==> src/rtl/hex_keypad_scanner.sv <==
// hex_keypad_scanner: column-multiplexed 4x4 hex keypad scanner with debounce,
// one-event-per-press valid/ack handshake and a 32-bit shifting entry register.
// Optional feature: define KEYPAD_AUTOREPEAT_EN to re-emit a held key every
// REPEAT_SCANS completed scans.
// Snapshot bit 4*c+r is row r observed while column c is driven (1 = key down).

module hex_keypad_scanner #(
    parameter int unsigned SCAN_TICKS     = 50000,
    parameter int unsigned DEBOUNCE_SCANS = 4,
    parameter int unsigned REPEAT_SCANS   = 32
) (
    input  logic        clk,
    input  logic        rst,
    input  logic [3:0]  row,
    output logic [3:0]  col,
    output logic [3:0]  key_code,
    output logic        key_valid,
    input  logic        key_ack,
    output logic        key_overrun,
    output logic        key_held,
    input  logic        clear,
    output logic [31:0] entry_value
);

    localparam int unsigned TickW = (SCAN_TICKS > 1) ? $clog2(SCAN_TICKS) : 1;
    localparam int unsigned CntW  = $clog2(DEBOUNCE_SCANS + 1);
    localparam logic [TickW-1:0] TickLast = TickW'(SCAN_TICKS - 1);
    localparam logic [CntW-1:0]  CntMax   = CntW'(DEBOUNCE_SCANS);

    // Nibble i holds the hex legend of snapshot bit i (i = 4*col + row).
    localparam logic [63:0] KeyMap = 64'hDCBA_F963_0852_E741;

    if (SCAN_TICKS < 4) begin : g_bad_scan_ticks
        $error("SCAN_TICKS must be at least 4");
    end
    if (REPEAT_SCANS < 1) begin : g_bad_repeat_scans
        $error("REPEAT_SCANS must be at least 1");
    end

    function automatic logic [3:0] decode_key(input logic [15:0] state);
        logic [3:0] code;
        code = 4'h0;
        for (int i = 0; i < 16; i++) begin
            if (state[i]) code = KeyMap[4*i +: 4];
        end
        return code;
    endfunction

    logic [3:0]       row_meta_q, row_sync_q;
    logic [TickW-1:0] tick_q, tick_d;
    logic [1:0]       col_idx_q, col_idx_d;
    logic [15:0]      snap_q, snap_d, snap_full;
    logic [15:0]      prev_snap_q, prev_snap_d;
    logic [CntW-1:0]  stable_cnt_q, stable_cnt_d;
    logic [15:0]      deb_state_q, deb_state_d;
    logic [3:0]       key_code_q, key_code_d;
    logic             key_valid_q, key_valid_d;
    logic             key_overrun_q, key_overrun_d;
    logic [31:0]      entry_q, entry_d;
    logic             last_tick, scan_done;
    logic             press_evt, rep_evt, evt;
    logic [3:0]       evt_code;

    // Two-flop synchronizer for the asynchronous row returns; idles high.
    always_ff @(posedge clk or posedge rst) begin
        if (rst) begin
            row_meta_q <= 4'hF;
            row_sync_q <= 4'hF;
        end else begin
            row_meta_q <= row;
            row_sync_q <= row_meta_q;
        end
    end

    // Dwell counter, column rotation and snapshot capture.
    always_comb begin
        last_tick = (tick_q == TickLast);
        scan_done = last_tick && (col_idx_q == 2'd3);
        snap_full = snap_q;
        snap_full[{col_idx_q, 2'b00} +: 4] = ~row_sync_q;
        tick_d    = tick_q + TickW'(1);
        col_idx_d = col_idx_q;
        snap_d    = snap_q;
        if (last_tick) begin
            tick_d    = '0;
            col_idx_d = col_idx_q + 2'd1;
            snap_d    = snap_full;
        end
    end

    // Debounce: accept a snapshot once it repeats DEBOUNCE_SCANS more times.
    always_comb begin
        prev_snap_d  = prev_snap_q;
        stable_cnt_d = stable_cnt_q;
        deb_state_d  = deb_state_q;
        if (scan_done) begin
            if (snap_full == prev_snap_q) begin
                if (stable_cnt_q != CntMax) stable_cnt_d = stable_cnt_q + CntW'(1);
            end else begin
                prev_snap_d  = snap_full;
                stable_cnt_d = '0;
            end
            if (stable_cnt_d == CntMax) deb_state_d = snap_full;
        end
    end

    // A press only counts when leaving the all-released state.
    always_comb begin
        press_evt = scan_done && (deb_state_q == 16'h0) && $onehot(deb_state_d);
        evt_code  = decode_key(deb_state_d);
    end

`ifdef KEYPAD_AUTOREPEAT_EN
    localparam int unsigned RepW = (REPEAT_SCANS > 1) ? $clog2(REPEAT_SCANS) : 1;
    localparam logic [RepW-1:0] RepLast = RepW'(REPEAT_SCANS - 1);

    logic [RepW-1:0] rep_cnt_q, rep_cnt_d;

    // Count completed scans of an unchanged single-key state; fire on wrap.
    always_comb begin
        rep_cnt_d = rep_cnt_q;
        rep_evt   = 1'b0;
        if (scan_done) begin
            if (deb_state_d != deb_state_q) begin
                rep_cnt_d = '0;
            end else if ($onehot(deb_state_q)) begin
                if (rep_cnt_q == RepLast) begin
                    rep_cnt_d = '0;
                    rep_evt   = 1'b1;
                end else begin
                    rep_cnt_d = rep_cnt_q + RepW'(1);
                end
            end
        end
    end

    // Auto-repeat counter state.
    always_ff @(posedge clk or posedge rst) begin
        if (rst) rep_cnt_q <= '0;
        else     rep_cnt_q <= rep_cnt_d;
    end
`else
    // No auto-repeat: only press events are emitted.
    always_comb begin
        rep_evt = 1'b0;
    end
`endif

    // Handshake, overrun flag and entry shift; clear beats a same-edge shift.
    always_comb begin
        evt           = press_evt || rep_evt;
        key_code_d    = key_code_q;
        key_valid_d   = key_valid_q;
        key_overrun_d = key_overrun_q;
        entry_d       = entry_q;
        if (evt) begin
            key_code_d  = evt_code;
            key_valid_d = 1'b1;
            if (key_valid_q && !key_ack) key_overrun_d = 1'b1;
            entry_d = {entry_q[27:0], evt_code};
        end else if (key_valid_q && key_ack) begin
            key_valid_d = 1'b0;
        end
        if (clear) begin
            entry_d       = 32'h0;
            key_overrun_d = 1'b0;
        end
    end

    // Scan, debounce and output state registers.
    always_ff @(posedge clk or posedge rst) begin
        if (rst) begin
            tick_q        <= '0;
            col_idx_q     <= 2'd0;
            snap_q        <= 16'h0;
            prev_snap_q   <= 16'h0;
            stable_cnt_q  <= '0;
            deb_state_q   <= 16'h0;
            key_code_q    <= 4'h0;
            key_valid_q   <= 1'b0;
            key_overrun_q <= 1'b0;
            entry_q       <= 32'h0;
        end else begin
            tick_q        <= tick_d;
            col_idx_q     <= col_idx_d;
            snap_q        <= snap_d;
            prev_snap_q   <= prev_snap_d;
            stable_cnt_q  <= stable_cnt_d;
            deb_state_q   <= deb_state_d;
            key_code_q    <= key_code_d;
            key_valid_q   <= key_valid_d;
            key_overrun_q <= key_overrun_d;
            entry_q       <= entry_d;
        end
    end

    // Output decode.
    always_comb begin
        col         = ~(4'b0001 << col_idx_q);
        key_code    = key_code_q;
        key_valid   = key_valid_q;
        key_overrun = key_overrun_q;
        key_held    = $onehot(deb_state_q);
        entry_value = entry_q;
    end

endmodule

==> config.mk <==
export PLATFORM = ihp-sg13g2
export DESIGN_NAME = hex_keypad_scanner
export DESIGN_NICKNAME = d
export VERILOG_FILES = /design/src/rtl/hex_keypad_scanner.sv
export SDC_FILE = /design/constraint.sdc
export NUM_CORES = 1
export LEC_CHECK = 0
export ABC_AREA = 1
export BUFFER_PORTS_ARGS = -buffer_cell sg13g2_buf_4
export CAP_MARGIN = 10
export CORE_AREA = 22 22 160 163
export CTS_CLUSTER_DIAMETER = 60
export DETAILED_ROUTE_END_ITERATION = 7
export DIE_AREA = 0 0 182 185
export PLACE_DENSITY_LB_ADDON = 0.3
export SLEW_MARGIN = 20
export SYNTH_ARGS = -nofsm -noshare
export SYNTH_HDL_FRONTEND = slang
export SYNTH_SLANG_ARGS = --single-unit
==> constraint.sdc <==
create_clock -name clk -period 6.84 [get_ports clk]
set_input_delay 1.368 -clock clk [delete_from_list [all_inputs] [get_ports clk]]
set_output_delay 1.368 -clock clk [all_outputs]
set_load 0.02 [all_outputs]
Word level (Yosys, flattened, before mapping)
Cells that the tools add are included.
{"block": "classes", "add_sub_neg": 34, "mul": 0, "n_div": 0, "order_cmp": 0, "n_eq_ne": 7, "shift": 3, "muxes": 30, "bitwise": 3, "reduce_logical": 12}
{"cell": "two-way mux 32 bit", "n": 2}
{"cell": "two-way mux 4 bit", "n": 15}
{"cell": "two-way mux 16 bit", "n": 3}
{"cell": "adder 1 x 1 -> 2 bit", "n": 16}
{"cell": "adder 2 x 2 -> 3 bit", "n": 8}
{"cell": "adder 16 x 1 -> 16 bit, second input constant", "n": 1}
{"cell": "adder 3 x 3 -> 4 bit", "n": 4}
{"cell": "bitwise mux 16 bit", "n": 1}
{"cell": "equality test 16 bit", "n": 1}
{"cell": "equality test 16 bit, second input constant", "n": 1}
{"cell": "zero test 16 bit", "n": 1}
{"cell": "variable shift 4 x 6 -> 16 bit, first input constant", "n": 1}
{"cell": "indexed part select 4 x 6 -> 16 bit", "n": 1}
{"cell": "adder 4 x 4 -> 5 bit", "n": 2}
{"cell": "equality test 5 x 1 -> 1 bit, second input constant", "n": 2}
{"cell": "two-way mux 3 bit", "n": 3}
{"cell": "NOT 4 bit", "n": 2}
{"cell": "two-way mux 1 bit", "n": 6}
{"cell": "negation 4 -> 6 bit", "n": 1}
{"cell": "nonzero test 2 bit", "n": 3}
{"cell": "logical AND 1 bit", "n": 5}
{"cell": "AND reduction 2 bit", "n": 2}
{"cell": "left shift 1 x 2 -> 4 bit, first input constant", "n": 1}
{"cell": "adder 3 x 1 -> 3 bit, second input constant", "n": 1}
{"cell": "6 further kinds", "n": 6}
{"block": "totals", "regBits": 115, "latch_bits": 0, "ram_bits": 0, "rom_bits": 0, "in_bits": 8, "output_inout_bits": 43, "n_memories": 0}

Longest topological paths before layout
Gate-level depths: netlist of the first run.
{"block": "logic_depth", "ltp_word": 27, "mapped_depth": 40, "ltp_nobuf": 36}

Worst setup path before layout of the first run
Ideal clock, no wire load.
{"block": "synth_path", "path_kind": "register -> output", "start": "register deb_state_q[1]", "end": "output port key_held", "arrival_ns": 1.609, "required_time_ns": 5.472, "setup_slack_ns": 3.863, "stages_incl_launch_ff": 16, "n_path_buf": 0, "cell_sequence": "dfrbpq_1 -> nand2_1 -> inv_1 -> nor2_1 -> xnor2_1 -> xnor2_1 -> xnor2_1 -> xnor2_1 -> xnor2_1 -> xnor2_1 -> xnor2_1 -> nor2_1 -> a21oi_1 -> nand2_1 -> o21ai_1 -> and3_1"}
{"block": "synth_via", "elab_chain_len": 5}
{"element": "start: declaration", "line_no": "55", "text": "logic [15:0] deb_state_q, deb_state_d;"}
{"element": "start signal: assignment", "line_no": "189", "text": "deb_state_q <= deb_state_d;"}
{"element": "adder 1 x 1 -> 2 bit (implied by the code)", "line_no": "203", "text": "key_held = $onehot(deb_state_q);"}
{"element": "adder 2 x 2 -> 3 bit (implied by the code)", "line_no": "203"}
{"element": "adder 3 x 3 -> 4 bit (implied by the code)", "line_no": "203"}
{"element": "adder 4 x 4 -> 5 bit (implied by the code)", "line_no": "203"}
{"element": "equality test 5 x 1 -> 1 bit", "line_no": "203"}
{"element": "end: declaration", "line_no": "20", "text": "output logic key_held,"}
Every way passes these cells.

Worst setup path after layout of the first run
{"block": "layout_path", "start": "register col_idx_q[1]", "end": "register entry_q[14] (netlist: entry_value[14])"}
{"block": "layout_via", "elab_chain_len": 16, "elab_cells_between_ends": 31}
{"element": "start: declaration", "line_no": "51", "text": "logic [1:0] col_idx_q, col_idx_d;"}
{"element": "start signal: assignment", "line_no": "185", "text": "col_idx_q <= col_idx_d;"}
{"element": "negation 4 -> 6 bit", "line_no": "80", "text": "snap_full[{col_idx_q, 2'b00} +: 4] = ~row_sync_q;"}
{"element": "indexed part select 4 x 6 -> 16 bit or variable shift 4 x 6 -> 16 bit (tied branches)", "line_no": "80"}
{"element": "bitwise mux 16 bit", "line_no": "80"}
{"element": "equality test 16 bit", "line_no": "97", "text": "if (snap_full == prev_snap_q) begin"}
{"element": "two-way mux 3 bit", "line_no": "97"}
{"element": "two-way mux 3 bit", "line_no": "96", "text": "if (scan_done) begin"}
{"element": "equality test 3 bit", "line_no": "103", "text": "if (stable_cnt_d == CntMax) deb_state_d = snap_full;"}
{"element": "two-way mux 16 bit", "line_no": "103"}
{"element": "two-way mux 16 bit (*)", "line_no": "96"}
{"element": "net deb_state_d[3]", "line_no": "55"}
{"element": "adder 1 x 1 -> 2 bit (implied by the code) (*)", "line_no": "109", "text": "press_evt = scan_done && (deb_state_q == 16'h0) && $onehot(deb_state_d);"}
{"element": "adder 2 x 2 -> 3 bit (implied by the code) (*)", "line_no": "109"}
{"element": "adder 3 x 3 -> 4 bit (implied by the code) (*)", "line_no": "109"}
{"element": "adder 4 x 4 -> 5 bit (implied by the code) (*)", "line_no": "109"}
{"element": "equality test 5 x 1 -> 1 bit (*)", "line_no": "109"}
{"element": "logical AND 1 bit (*)", "line_no": "109"}
{"element": "nonzero test 2 bit (no source line) (*)"}
{"element": "end signal: assignment", "line_no": "193", "text": "entry_q <= entry_d;"}
{"element": "end: declaration", "line_no": "59", "text": "logic [31:0] entry_q, entry_d;"}
The timed path passes the listed nets; every way through them passes the cells marked *. The select of a mux whose other input is x is not followed.
A chain may end at the register's enable or synchronous reset.

==> impl_metrics.py, run 1 <==
metrics = {
    "sta": {
        "min_period_over_period": 0.629,
        "fmax_mhz": 232,
        "rsz0062_at_grt": "false",
        "drv_fanout": 1,
        "worstMarginPinSlew_ps": 389,
        "finalCriticalPeriod_ps": 4300,
        "hold_ws_ps": 190,
        "slew_headroom": 0.845,
        "setup_violations": 0,
        "setup_tns_ps": 0,
        "hold_violations": 0,
        "slew_violations": 0,
        "finClkSkew_ps": 5.29,
    },
    "final_layout": {
        "areaGrowthSynthToFinish_pct": 17.6,
        "layout.nets": 964,
        "seqCellArea_um2": 5630,
        "final.fill_count": 849,
        "drive_above_1_share": 0.179,
        "diodes": 0,
        "multi_input_area_um2": 5350,
    },
    "logic_synthesis": {
        "yosys_warnings": 1,
        "netlist_instances": 834,
        "seq_area_frac_synth": 0.466,
        "synth_nets": 842,
        "synth_area_per_cell_um2": 14.5,
        "synthDistinctLibCells": 32,
        "syn_area_um2": 12100,
        "synth_seq_cells": 115,
    },
    "clock_network": {
        "htreeDepth": 5,
        "cts_tree": "built",
        "ctsResizeCount": 0,
        "cts-root-buf": "buf_8",
        "path_clk_slew_ps": 20,
        "clock_path_buffers": 3,
        "postCtsHoldBufs": 0,
        "cts_setup_buffers": 0,
        "clkLatencyLatePin_ps": 360,
        "cts_made_buffers": 49,
        "clock_sinks": 115,
    },
    "setup_path": {
        "slowest_delay_ps": 290,
        "slowest_stage": "dfrbpq_1",
        "cp-start-kind": "register",
        "cp.arrival_ps": 4530,
        "crit_type": "reg -> reg",
        "required_ps": 7070,
        "critPathMaxFanout": 8,
        "end_kind": "register",
        "path_common_cell": "nand2_1",
    },
    "floorplanning": {
        "dieHeight_um": 185,
        "die_w_um": 182,
        "core_region_area_um2": 19300,
        "io_pins": 51,
        "fp.dieArea_um2": 33700,
        "taps": 0,
        "rows": 37,
        "start_util": 0.627,
    },
    "outcome": {
        "violations": "max-fanout violations",
        "status": "complete, but fails checks",
    },
    "route": {
        "ant_nets": 0,
        "vias": 6005,
        "drtIter0Drc": 305,
        "vias_per_cell": 6.21,
        "wire_per_inst_um": 23.6,
        "drt_first_pass_iters": 5,
        "drt-total-wl_um": 22800,
        "drcViolationCount": 0,
    },
    "power": {
        "p_leak_uw": 0.425,
        "pwr-share-seq": 0.479,
        "internal_power_uw": 1610,
        "power.density_nw_per_um2": 134,
        "vdd_drop_max_mv": 4.81,
        "clockPowerShare": 0.510,
        "p_sw_uw": 289,
        "switching_share": 0.152,
        "p_comb_frac": 0.011,
    },
    "flow_run": {
        "max_cap_violations": 0,
    },
    "placement": {
        "gp_congestion": 0.534,
        "hpwlAfterDp_um": 17300,
        "numPortBuffers": 50,
    },
    "global_routing": {
        "antenna_found_initial": 0,
        "gr-usage-all-layers": 0.0934,
        "grt_pass1_wl_um": 36900,
        "grt_pass1_vias": 5881,
        "globalRouteOverflowTotal": 0,
        "grt_start_max_net_pins": 17,
    },
    "hold_path": {
        "min_path_type": "reg -> reg",
    },
}
-- layout by cell type (no fill, tap or decap), types with 3 or more instances in the layout --
cell and n:
xnor2_1 25, nand2b_1 10, buf_1 51, nor3_2 3
xor2_1 3, nand2_1 168, nor4_1 4, nand3_1 74
inv_1 102, o21ai_1 59, nor2b_1 38, a21oi_1 60
buf_8 33, a21oi_2 3, nor2_1 56, nand4_1 11
buf_4 50, nor3_1 11, inv_2 3, dfrbpq_1 115
and2_1 3, nand2_2 49, nor2_2 10, buf_16 16
-- final timing paths --
check | from | to | slack, ps | depth (start not counted)
hold / removal | row_meta_q[2] | row_sync_q[2] | 190 | 0
hold reg to reg | row_meta_q[2] | row_sync_q[2] | 190 | 0
max in group asynchronous | rst | deb_state_q[9] | 3940 | 8
setup / recovery | col_idx_q[1] | entry_value[14] | 2540 | 35
min in group asynchronous | rst | tick_q[3] | 1350 | 2
setup reg to reg | col_idx_q[1] | entry_value[14] | 2540 | 35
-- per-stage QoR --
| stage | cells | total power [uW] | utilization | setup WS, ps | cell area [um2] |
|---|---|---|---|---|---|
| 6_report | 967 | 1900 | 0.738 | 2540 | 14200 |
| 3_3_place_gp | 905 | 938 | 0.656 | 2860 | 12600 |
| 4_1_cts | 967 | 1910 | 0.738 | 2620 | 14200 |
| 2_1_floorplan | 834 | 933 | - | 3290 | 12100 |
| 5_1_grt | 967 | 1940 | 0.738 | 2100 | 14200 |
| 3_5_place_dp | 905 | 939 | 0.656 | 2670 | 12600 |
-- layout make-up --
type / count / share of cell area
inverters: 94 / 0.0393
clock buffers: 49 / 0.106
flip-flops and latches: 115 / 0.396
repair buffers: 101 / 0.0771
multi-input cells: 595 / 0.376
clock inverters: 13 / 0.00498
-- kinds of logic (layout without fill, tap and decap cells) --
group	count (synthesis)	after routing	share of synthesized area
xor gates and xnor gates	28	28	0.0336
buffers and inverters	124	257	0.0914
and+or+nand+nor	444	444	0.315
DFF	115	115	0.466
AOI/OAI and AO/OA	123	123	0.0940
-- worst max-delay path, delay by kind of cell, from the launching register on --
family                 cells  cell delay, ps
and+or+nand+nor           25            2300
buffers and inverters      8            1410
DFF                        1             290
AOI/OAI and AO/OA          2             170
-- sequential cells by signal (all words and copies together) (netlist names) --
register and flops:
deb_state_q 16, stable_cnt_q 3, key_overrun 1, key_code 4
entry_value 32, col_idx_q 2, prev_snap_q 16, snap_q 16
tick_q 16, row_sync_q 4, key_valid 1, row_meta_q 4
-- cell usage after synthesis, drive strengths merged --
cell type,n,area share
and3,1,0.0011
inv,94,0.046
nor2b,40,0.031
nand3,74,0.056
nand2b,12,0.0099
nand4,11,0.0099
nand2,217,0.15
xor2,3,0.0036
and2,3,0.0023
nor4,4,0.0036
buf,30,0.045
nand3b,2,0.0021
nor2,66,0.043
a21oi,63,0.049
nor3,14,0.012
xnor2,25,0.030
o21ai,59,0.044
a21o,1,0.0011
dfrbpq,115,0.47
-- power groups by stage --
stage | sequential [uW] | clock (uW) | combinational, uW
after floorplan | 921 | 0 | 12.4
after global placement | 918 | 0 | 20.3
after detailed placement | 918 | 0 | 20.9
after CTS | 911 | 973 | 21.2
after global routing | 911 | 1010 | 23.2
final | 911 | 970 | 21.3
-- metal layers --
layer,vias to the layer above,global-route usage,wire length [um],part of all wire
Metal3,242,0.138,9610,0.42
Metal1,3016,-,-,-
Metal5,-,0,1,0.000044
Metal4,2,0.00588,1400,0.061
Metal2,2745,0.245,11800,0.52
Note: power is estimated with default switching activity, not from simulation.
==> inputs of run 2 (changes only) <==
--- a/config.mk
+++ b/config.mk
@@ -8,10 +8,10 @@
 export ABC_AREA = 1
 export BUFFER_PORTS_ARGS = -buffer_cell sg13g2_buf_4
 export CAP_MARGIN = 10
-export CORE_AREA = 22 22 160 163
+export CORE_AREA = 22 22 164 167
 export CTS_CLUSTER_DIAMETER = 60
 export DETAILED_ROUTE_END_ITERATION = 7
-export DIE_AREA = 0 0 182 185
+export DIE_AREA = 0 0 186 189
 export PLACE_DENSITY_LB_ADDON = 0.3
 export SLEW_MARGIN = 20
 export SYNTH_ARGS = -nofsm -noshare
==> constraint.sdc (replaced) <==
create_clock -name clk -period 4.1 [get_ports clk]
set_input_delay 0.82 -clock clk [delete_from_list [all_inputs] [get_ports clk]]
set_output_delay 0.82 -clock clk [all_outputs]
set_load 0.02 [all_outputs]
==> run 2 against run 1 <==
  * Sequential share of layout area is 0.25 points lower
  * Worst setup slack worse by 2200 ps
  * Count of clock-buffer cells in the layout stayed put
  * Core utilization is 3.4 points lower
  * Register-to-register slack worse by 2200 ps
  * Critical path depth is 2 lower
  * The run still ends with max-fanout violations unresolved
  * Maximum frequency is 15% higher
  * Critical path type unchanged
  * Wire length is 0.56% lower
  * Global-route usage is 0.45 points lower
  * Cell area is 0.66% higher
  * Highest routed layer unchanged
  * Worst hold slack worse by 0.79 ps
  * Largest cell class unchanged
==> impl_metrics.py, run 2 (same netlist as run 1, synthesis figures left out) <==
metrics = {
    "hold_path": {
        "worstHoldEndpoint": "row_sync_q[2]",
        "min_path_type": "reg -> reg",
        "whs_path_depth": 0,
        "hold_start": "row_meta_q[2]",
    },
    "power": {
        "internal_power_uw": 2690,
        "switching_share": 0.151,
        "clockPowerShare": 0.509,
        "p_comb_frac": 0.011,
        "p_sw_uw": 478,
        "pwr-share-seq": 0.480,
        "p_leak_uw": 0.487,
        "vdd_drop_max_mv": 3.16,
        "power.density_nw_per_um2": 221,
    },
    "floorplanning": {
        "rows": 38,
        "taps": 0,
        "die_w_um": 186,
        "io_pins": 51,
        "core_region_area_um2": 20300,
        "dieHeight_um": 189,
        "start_util": 0.594,
        "fp.dieArea_um2": 35200,
    },
    "global_routing": {
        "gr-usage-all-layers": 0.0889,
        "grt_pass1_vias": 5923,
        "grt_pass1_wl_um": 36800,
        "antenna_found_initial": 0,
        "grt_start_max_net_pins": 17,
        "globalRouteOverflowTotal": 0,
    },
    "setup_path": {
        "required_ps": 4330,
        "path_common_cell": "nand2_1",
        "r2r_start": "col_idx_q[1]",
        "slowest_delay_ps": 240,
        "r2r_setup_slack_ps": 370,
        "critPathMaxFanout": 8,
        "rr_worst_depth": 33,
        "slowest_stage": "dfrbpq_2",
        "end_kind": "register",
        "cp.arrival_ps": 3960,
        "r2r_end": "entry_value[8]",
        "crit_type": "reg -> reg",
        "cp-start-kind": "register",
    },
    "clock_network": {
        "clock_path_buffers": 3,
        "cts-root-buf": "buf_8",
        "clock_sinks": 115,
        "postCtsHoldBufs": 0,
        "path_clk_slew_ps": 20,
        "cts_made_buffers": 49,
        "htreeDepth": 5,
        "cts_tree": "built",
        "clkLatencyLatePin_ps": 370,
    },
    "route": {
        "drt_first_pass_iters": 5,
        "drtIter0Drc": 391,
        "route.metal4.wl_um": 1060,
        "ant_nets": 0,
        "drt-total-wl_um": 22700,
        "dr_wl_metal3_um": 9600,
        "wire_per_inst_um": 23.2,
        "vias": 5937,
        "wl_metal2_um": 12000,
        "drcViolationCount": 0,
        "vias_per_cell": 6.08,
    },
    "sta": {
        "drv_fanout": 1,
        "setup_violations": 0,
        "min_period_over_period": 0.910,
        "finClkSkew_ps": 8.98,
        "fmax_mhz": 268,
        "rsz0062_at_grt": "false",
        "finalCriticalPeriod_ps": 3730,
        "hold_violations": 0,
        "worstMarginPinSlew_ps": 285,
        "slew_headroom": 0.886,
        "slew_violations": 0,
        "setup_tns_ps": 0,
    },
    "final_layout": {
        "areaGrowthSynthToFinish_pct": 18.4,
        "final_common_cell": "nand2_1",
        "postLayoutCellArea_um2": 14300,
        "diodes": 0,
        "drive_above_1_share": 0.186,
        "layout.nets": 974,
        "final_cell_mix": "168 x nand2_1, 114 x dfrbpq_1, 102 x inv_1",
        "largest_reg_flops": 32,
    },
    "flow_run": {
        "max_cap_violations": 0,
    },
    "placement": {
        "gp_congestion": 0.533,
        "placed_area_um2": 12700,
        "hpwlAfterDp_um": 17000,
        "numPortBuffers": 50,
    },
    "outcome": {
        "status": "complete, but fails checks",
        "violations": "max-fanout violations",
    },
}
==> run 2: changes by cell type in the layout (fill, tap and decap cells not counted) <==
cell | previous run | this run
buf_1 | 51 | 53
buf_2 | 0 | 7
buf_4 | 50 | 51
dfrbpq_1 | 115 | 114
dfrbpq_2 | 0 | 1
==> run 2: layout make-up <==
cell class	instances	area, um2
multi-input combinational	595	5350
inverter	94	559
timing repair buffer	111	1190
clock inverter	13	70.8
sequential	115	5640
fill	929	6030
clock buffer	49	1500
==> run 2: metal layers <==
layer / vias to the layer above / share of wire / GRT usage
Metal1: 3037 / - / -
Metal4: 2 / 0.047 / 0.00330
Metal2: 2709 / 0.53 / 0.225
Metal5: - / 0.00018 / 0
Metal3: 189 / 0.42 / 0.137
==> run 2: what timing repair did <==
action	in CTS	in global routing
setup buffers	0	7
endpoints found under the setup margin	0	36
gates resized for setup	0	6
==> run 2: worst max path at each step <==
| stage | slack [ps] | end | from | depth (start not counted) |
|---|---|---|---|---|
| 2_1_floorplan | 1100 | col_idx_q[0] | rst | 1 |
| 3_3_place_gp | 310 | entry_value[17] | col_idx_q[1] | 29 |
| 3_5_place_dp | 280 | entry_value[8] | col_idx_q[1] | 31 |
| 4_1_cts | 190 | entry_value[14] | col_idx_q[1] | 35 |
| 5_1_grt | 7 | entry_value[7] | col_idx_q[1] | 30 |
| 6_report | 370 | entry_value[8] | col_idx_q[1] | 33 |
==> run 2: metrics by stage <==
| stage | hold WS [ps] | total power (uW) | setup slack, ps | cells | utilization |
|---|---|---|---|---|---|
| 4_1_cts | 188 | 3180 | 190 | 970 | 0.700 |
| 3_3_place_gp | 187 | 1560 | 312 | 908 | 0.622 |
| 5_1_grt | 195 | 3240 | 7.48 | 977 | 0.703 |
| 6_report | 189 | 3170 | 368 | 977 | 0.703 |
| 2_1_floorplan | 184 | 1560 | 1100 | 834 | - |
| 3_5_place_dp | 186 | 1570 | 277 | 908 | 0.622 |
==> run 2: worst max-delay path, delay by kind of cell (launching register included) <==
| family | cells | cell delay [ps] |
|---|---|---|
| compound gates | 5 | 500 |
| xor+xnor | 1 | 170 |
| buf+inv | 7 | 1000 |
| flops | 1 | 240 |
| simple gates | 20 | 1640 |
==> run 2: power by group through the flow <==
stage | sequential [uW] | clock, uW | combinational, uW
after floorplan | 1540 | 0 | 20.7
after CTS | 1520 | 1620 | 35.1
after detailed placement | 1530 | 0 | 34.8
after global placement | 1530 | 0 | 33.8
after global routing | 1520 | 1690 | 38.4
final | 1520 | 1610 | 34.9
==> inputs of run 3 (changes only) <==
--- a/config.mk
+++ b/config.mk
@@ -8,11 +8,11 @@
 export ABC_AREA = 1
 export BUFFER_PORTS_ARGS = -buffer_cell sg13g2_buf_4
 export CAP_MARGIN = 10
-export CORE_AREA = 22 22 164 167
+export CORE_AREA = 22 22 160 163
 export CTS_CLUSTER_DIAMETER = 60
 export DETAILED_ROUTE_END_ITERATION = 7
-export DIE_AREA = 0 0 186 189
-export PLACE_DENSITY_LB_ADDON = 0.3
+export DIE_AREA = 0 0 182 185
+export PLACE_DENSITY = 0.88
 export SLEW_MARGIN = 20
 export SYNTH_ARGS = -nofsm -noshare
 export SYNTH_HDL_FRONTEND = slang
==> constraint.sdc (replaced) <==
create_clock -name clk -period 4.85 [get_ports clk]
set_input_delay 0.97 -clock clk [delete_from_list [all_inputs] [get_ports clk]]
set_output_delay 0.97 -clock clk [all_outputs]
set_load 0.02 [all_outputs]
==> run 3 against run 2 <==
  * The flow still finishes with violations (max-fanout violations)
  * First-iteration DRC count grew 13%
  * Flip-flop and latch count unchanged
  * Non-clock buffer count shrank 10
  * Core utilization rose by 3.4 points
  * Wire length grew 8.2%
  * Critical path type unchanged
==> impl_metrics.py, run 3 (same netlist as run 1, synthesis figures left out) <==
metrics = {
    "sta": {
        "slew_violations": 0,
        "finalCriticalPeriod_ps": 4350,
        "setup_tns_ps": 0,
        "setup_violations": 0,
        "min_period_over_period": 0.897,
        "finClkSkew_ps": 14.7,
        "drv_fanout": 1,
        "fmax_mhz": 230,
        "setup_ws_ps": 501,
        "hold_violations": 0,
        "slew_headroom": 0.854,
        "rsz0062_at_grt": "false",
        "worstMarginPinSlew_ps": 365,
    },
    "final_layout": {
        "diodes": 0,
        "instances_no_fill": 967,
        "postLayoutCellArea_um2": 14200,
        "largest_reg_flops": 32,
        "drive_above_1_share": 0.179,
        "final_common_cell": "nand2_1",
        "layout.nets": 964,
        "areaGrowthSynthToFinish_pct": 17.6,
        "final_cell_mix": "168 x nand2_1, 115 x dfrbpq_1, 102 x inv_1",
    },
    "placement": {
        "dpl.cell_count": 905,
        "placed_area_um2": 12600,
        "hpwlAfterDp_um": 16300,
        "gp_congestion": 0.549,
        "numPortBuffers": 50,
        "pre_cts_slack_ps": 696,
    },
    "clock_network": {
        "clock_path_buffers": 3,
        "clkLatencyLatePin_ps": 370,
        "cts_tree": "built",
        "cts_setup_buffers": 0,
        "cts-root-buf": "buf_8",
        "htreeDepth": 5,
        "cts_made_buffers": 49,
        "clock_sinks": 115,
        "postCtsHoldBufs": 0,
        "ctsResizeCount": 0,
        "path_clk_slew_ps": 20,
    },
    "floorplanning": {
        "start_util": 0.627,
        "fp.dieArea_um2": 33700,
        "rows": 37,
        "die_w_um": 182,
        "taps": 0,
        "dieHeight_um": 185,
        "core_region_area_um2": 19300,
        "io_pins": 51,
    },
    "route": {
        "drt-total-wl_um": 24500,
        "vias": 6170,
        "ant_nets": 0,
        "drt_first_pass_iters": 5,
        "vias_per_cell": 6.38,
        "drcViolationCount": 0,
        "drtIter0Drc": 441,
        "wire_per_inst_um": 25.4,
    },
    "power": {
        "internal_power_uw": 2270,
        "clockPowerShare": 0.512,
        "power.density_nw_per_um2": 190,
        "p_leak_uw": 0.438,
        "p_total_uw": 2690,
        "vdd_drop_max_mv": 1.85,
        "p_sw_uw": 419,
        "switching_share": 0.155,
        "pwr-share-seq": 0.477,
        "p_comb_frac": 0.011,
    },
    "outcome": {
        "violations": "max-fanout violations",
        "status": "complete, but fails checks",
    },
    "setup_path": {
        "slowest_stage": "dfrbpq_1",
        "slowest_delay_ps": 290,
        "critPathMaxFanout": 8,
        "end_kind": "register",
        "r2r_setup_slack_ps": 500,
        "cp.arrival_ps": 4590,
        "path_common_cell": "nand2_1",
        "required_ps": 5090,
        "cp-start-kind": "register",
        "crit_type": "reg -> reg",
    },
    "global_routing": {
        "globalRouteOverflowTotal": 0,
        "grt_start_max_net_pins": 17,
        "grt_pass1_wl_um": 39100,
        "antenna_found_initial": 0,
        "grt_pass1_vias": 6031,
        "gr-usage-all-layers": 0.101,
    },
    "hold_path": {
        "min_path_type": "reg -> reg",
    },
    "flow_run": {
        "max_cap_violations": 0,
    },
}
## run 3: critical path, delay by kind of cell (launching register included)
family                 cells  cell delay, ps
AND/OR/NAND/NOR           27            2560
AO/OA/AOI/OAI              1              80
buffers and inverters      7            1290
flip-flops                 1             290
## run 3: metrics by stage
| step | hold WS, ps | util |
|---|---|---|
| floorplan | 184 | - |
| CTS | 194 | 0.738 |
| detailed placement | 186 | 0.656 |
| finish | 193 | 0.738 |
| global placement | 184 | 0.656 |
| global route | 196 | 0.738 |
## run 3: cell type report
class	instances	area [um2]
clock buffer	49	1500
clock inverter	13	70.8
fill	775	5050
inverter	94	559
multi-input combinational	595	5350
sequential	115	5630
timing repair buffer	101	1100
## run 3: power groups by stage
stage | sequential, uW | combinational, uW | clock (uW)
finish | 1280 | 30.2 | 1380
global route | 1280 | 33.2 | 1430
CTS | 1280 | 30.3 | 1380
detailed placement | 1290 | 29.3 | 0
global placement | 1290 | 28.8 | 0
floorplan | 1300 | 17.5 | 0
## run 3: path summary, 6_finish.rpt
check | cells after the start | startpoint | endpoint
min | 0 | row_meta_q[2] | row_sync_q[2]
max | 35 | col_idx_q[1] | entry_value[20]
max in group asynchronous | 6 | rst | stable_cnt_q[0]
max reg2reg | 35 | col_idx_q[1] | entry_value[20]
min reg2reg | 0 | row_meta_q[2] | row_sync_q[2]
min in group asynchronous | 2 | rst | entry_value[24]
## run 3: layer usage
metal / up-vias / routed length, um / global-route usage
Metal5: - / 97 / 0
Metal4: 10 / 1960 / 0.00752
Metal3: 310 / 10200 / 0.147
Metal2: 2822 / 12200 / 0.265
Metal1: 3028 / - / -
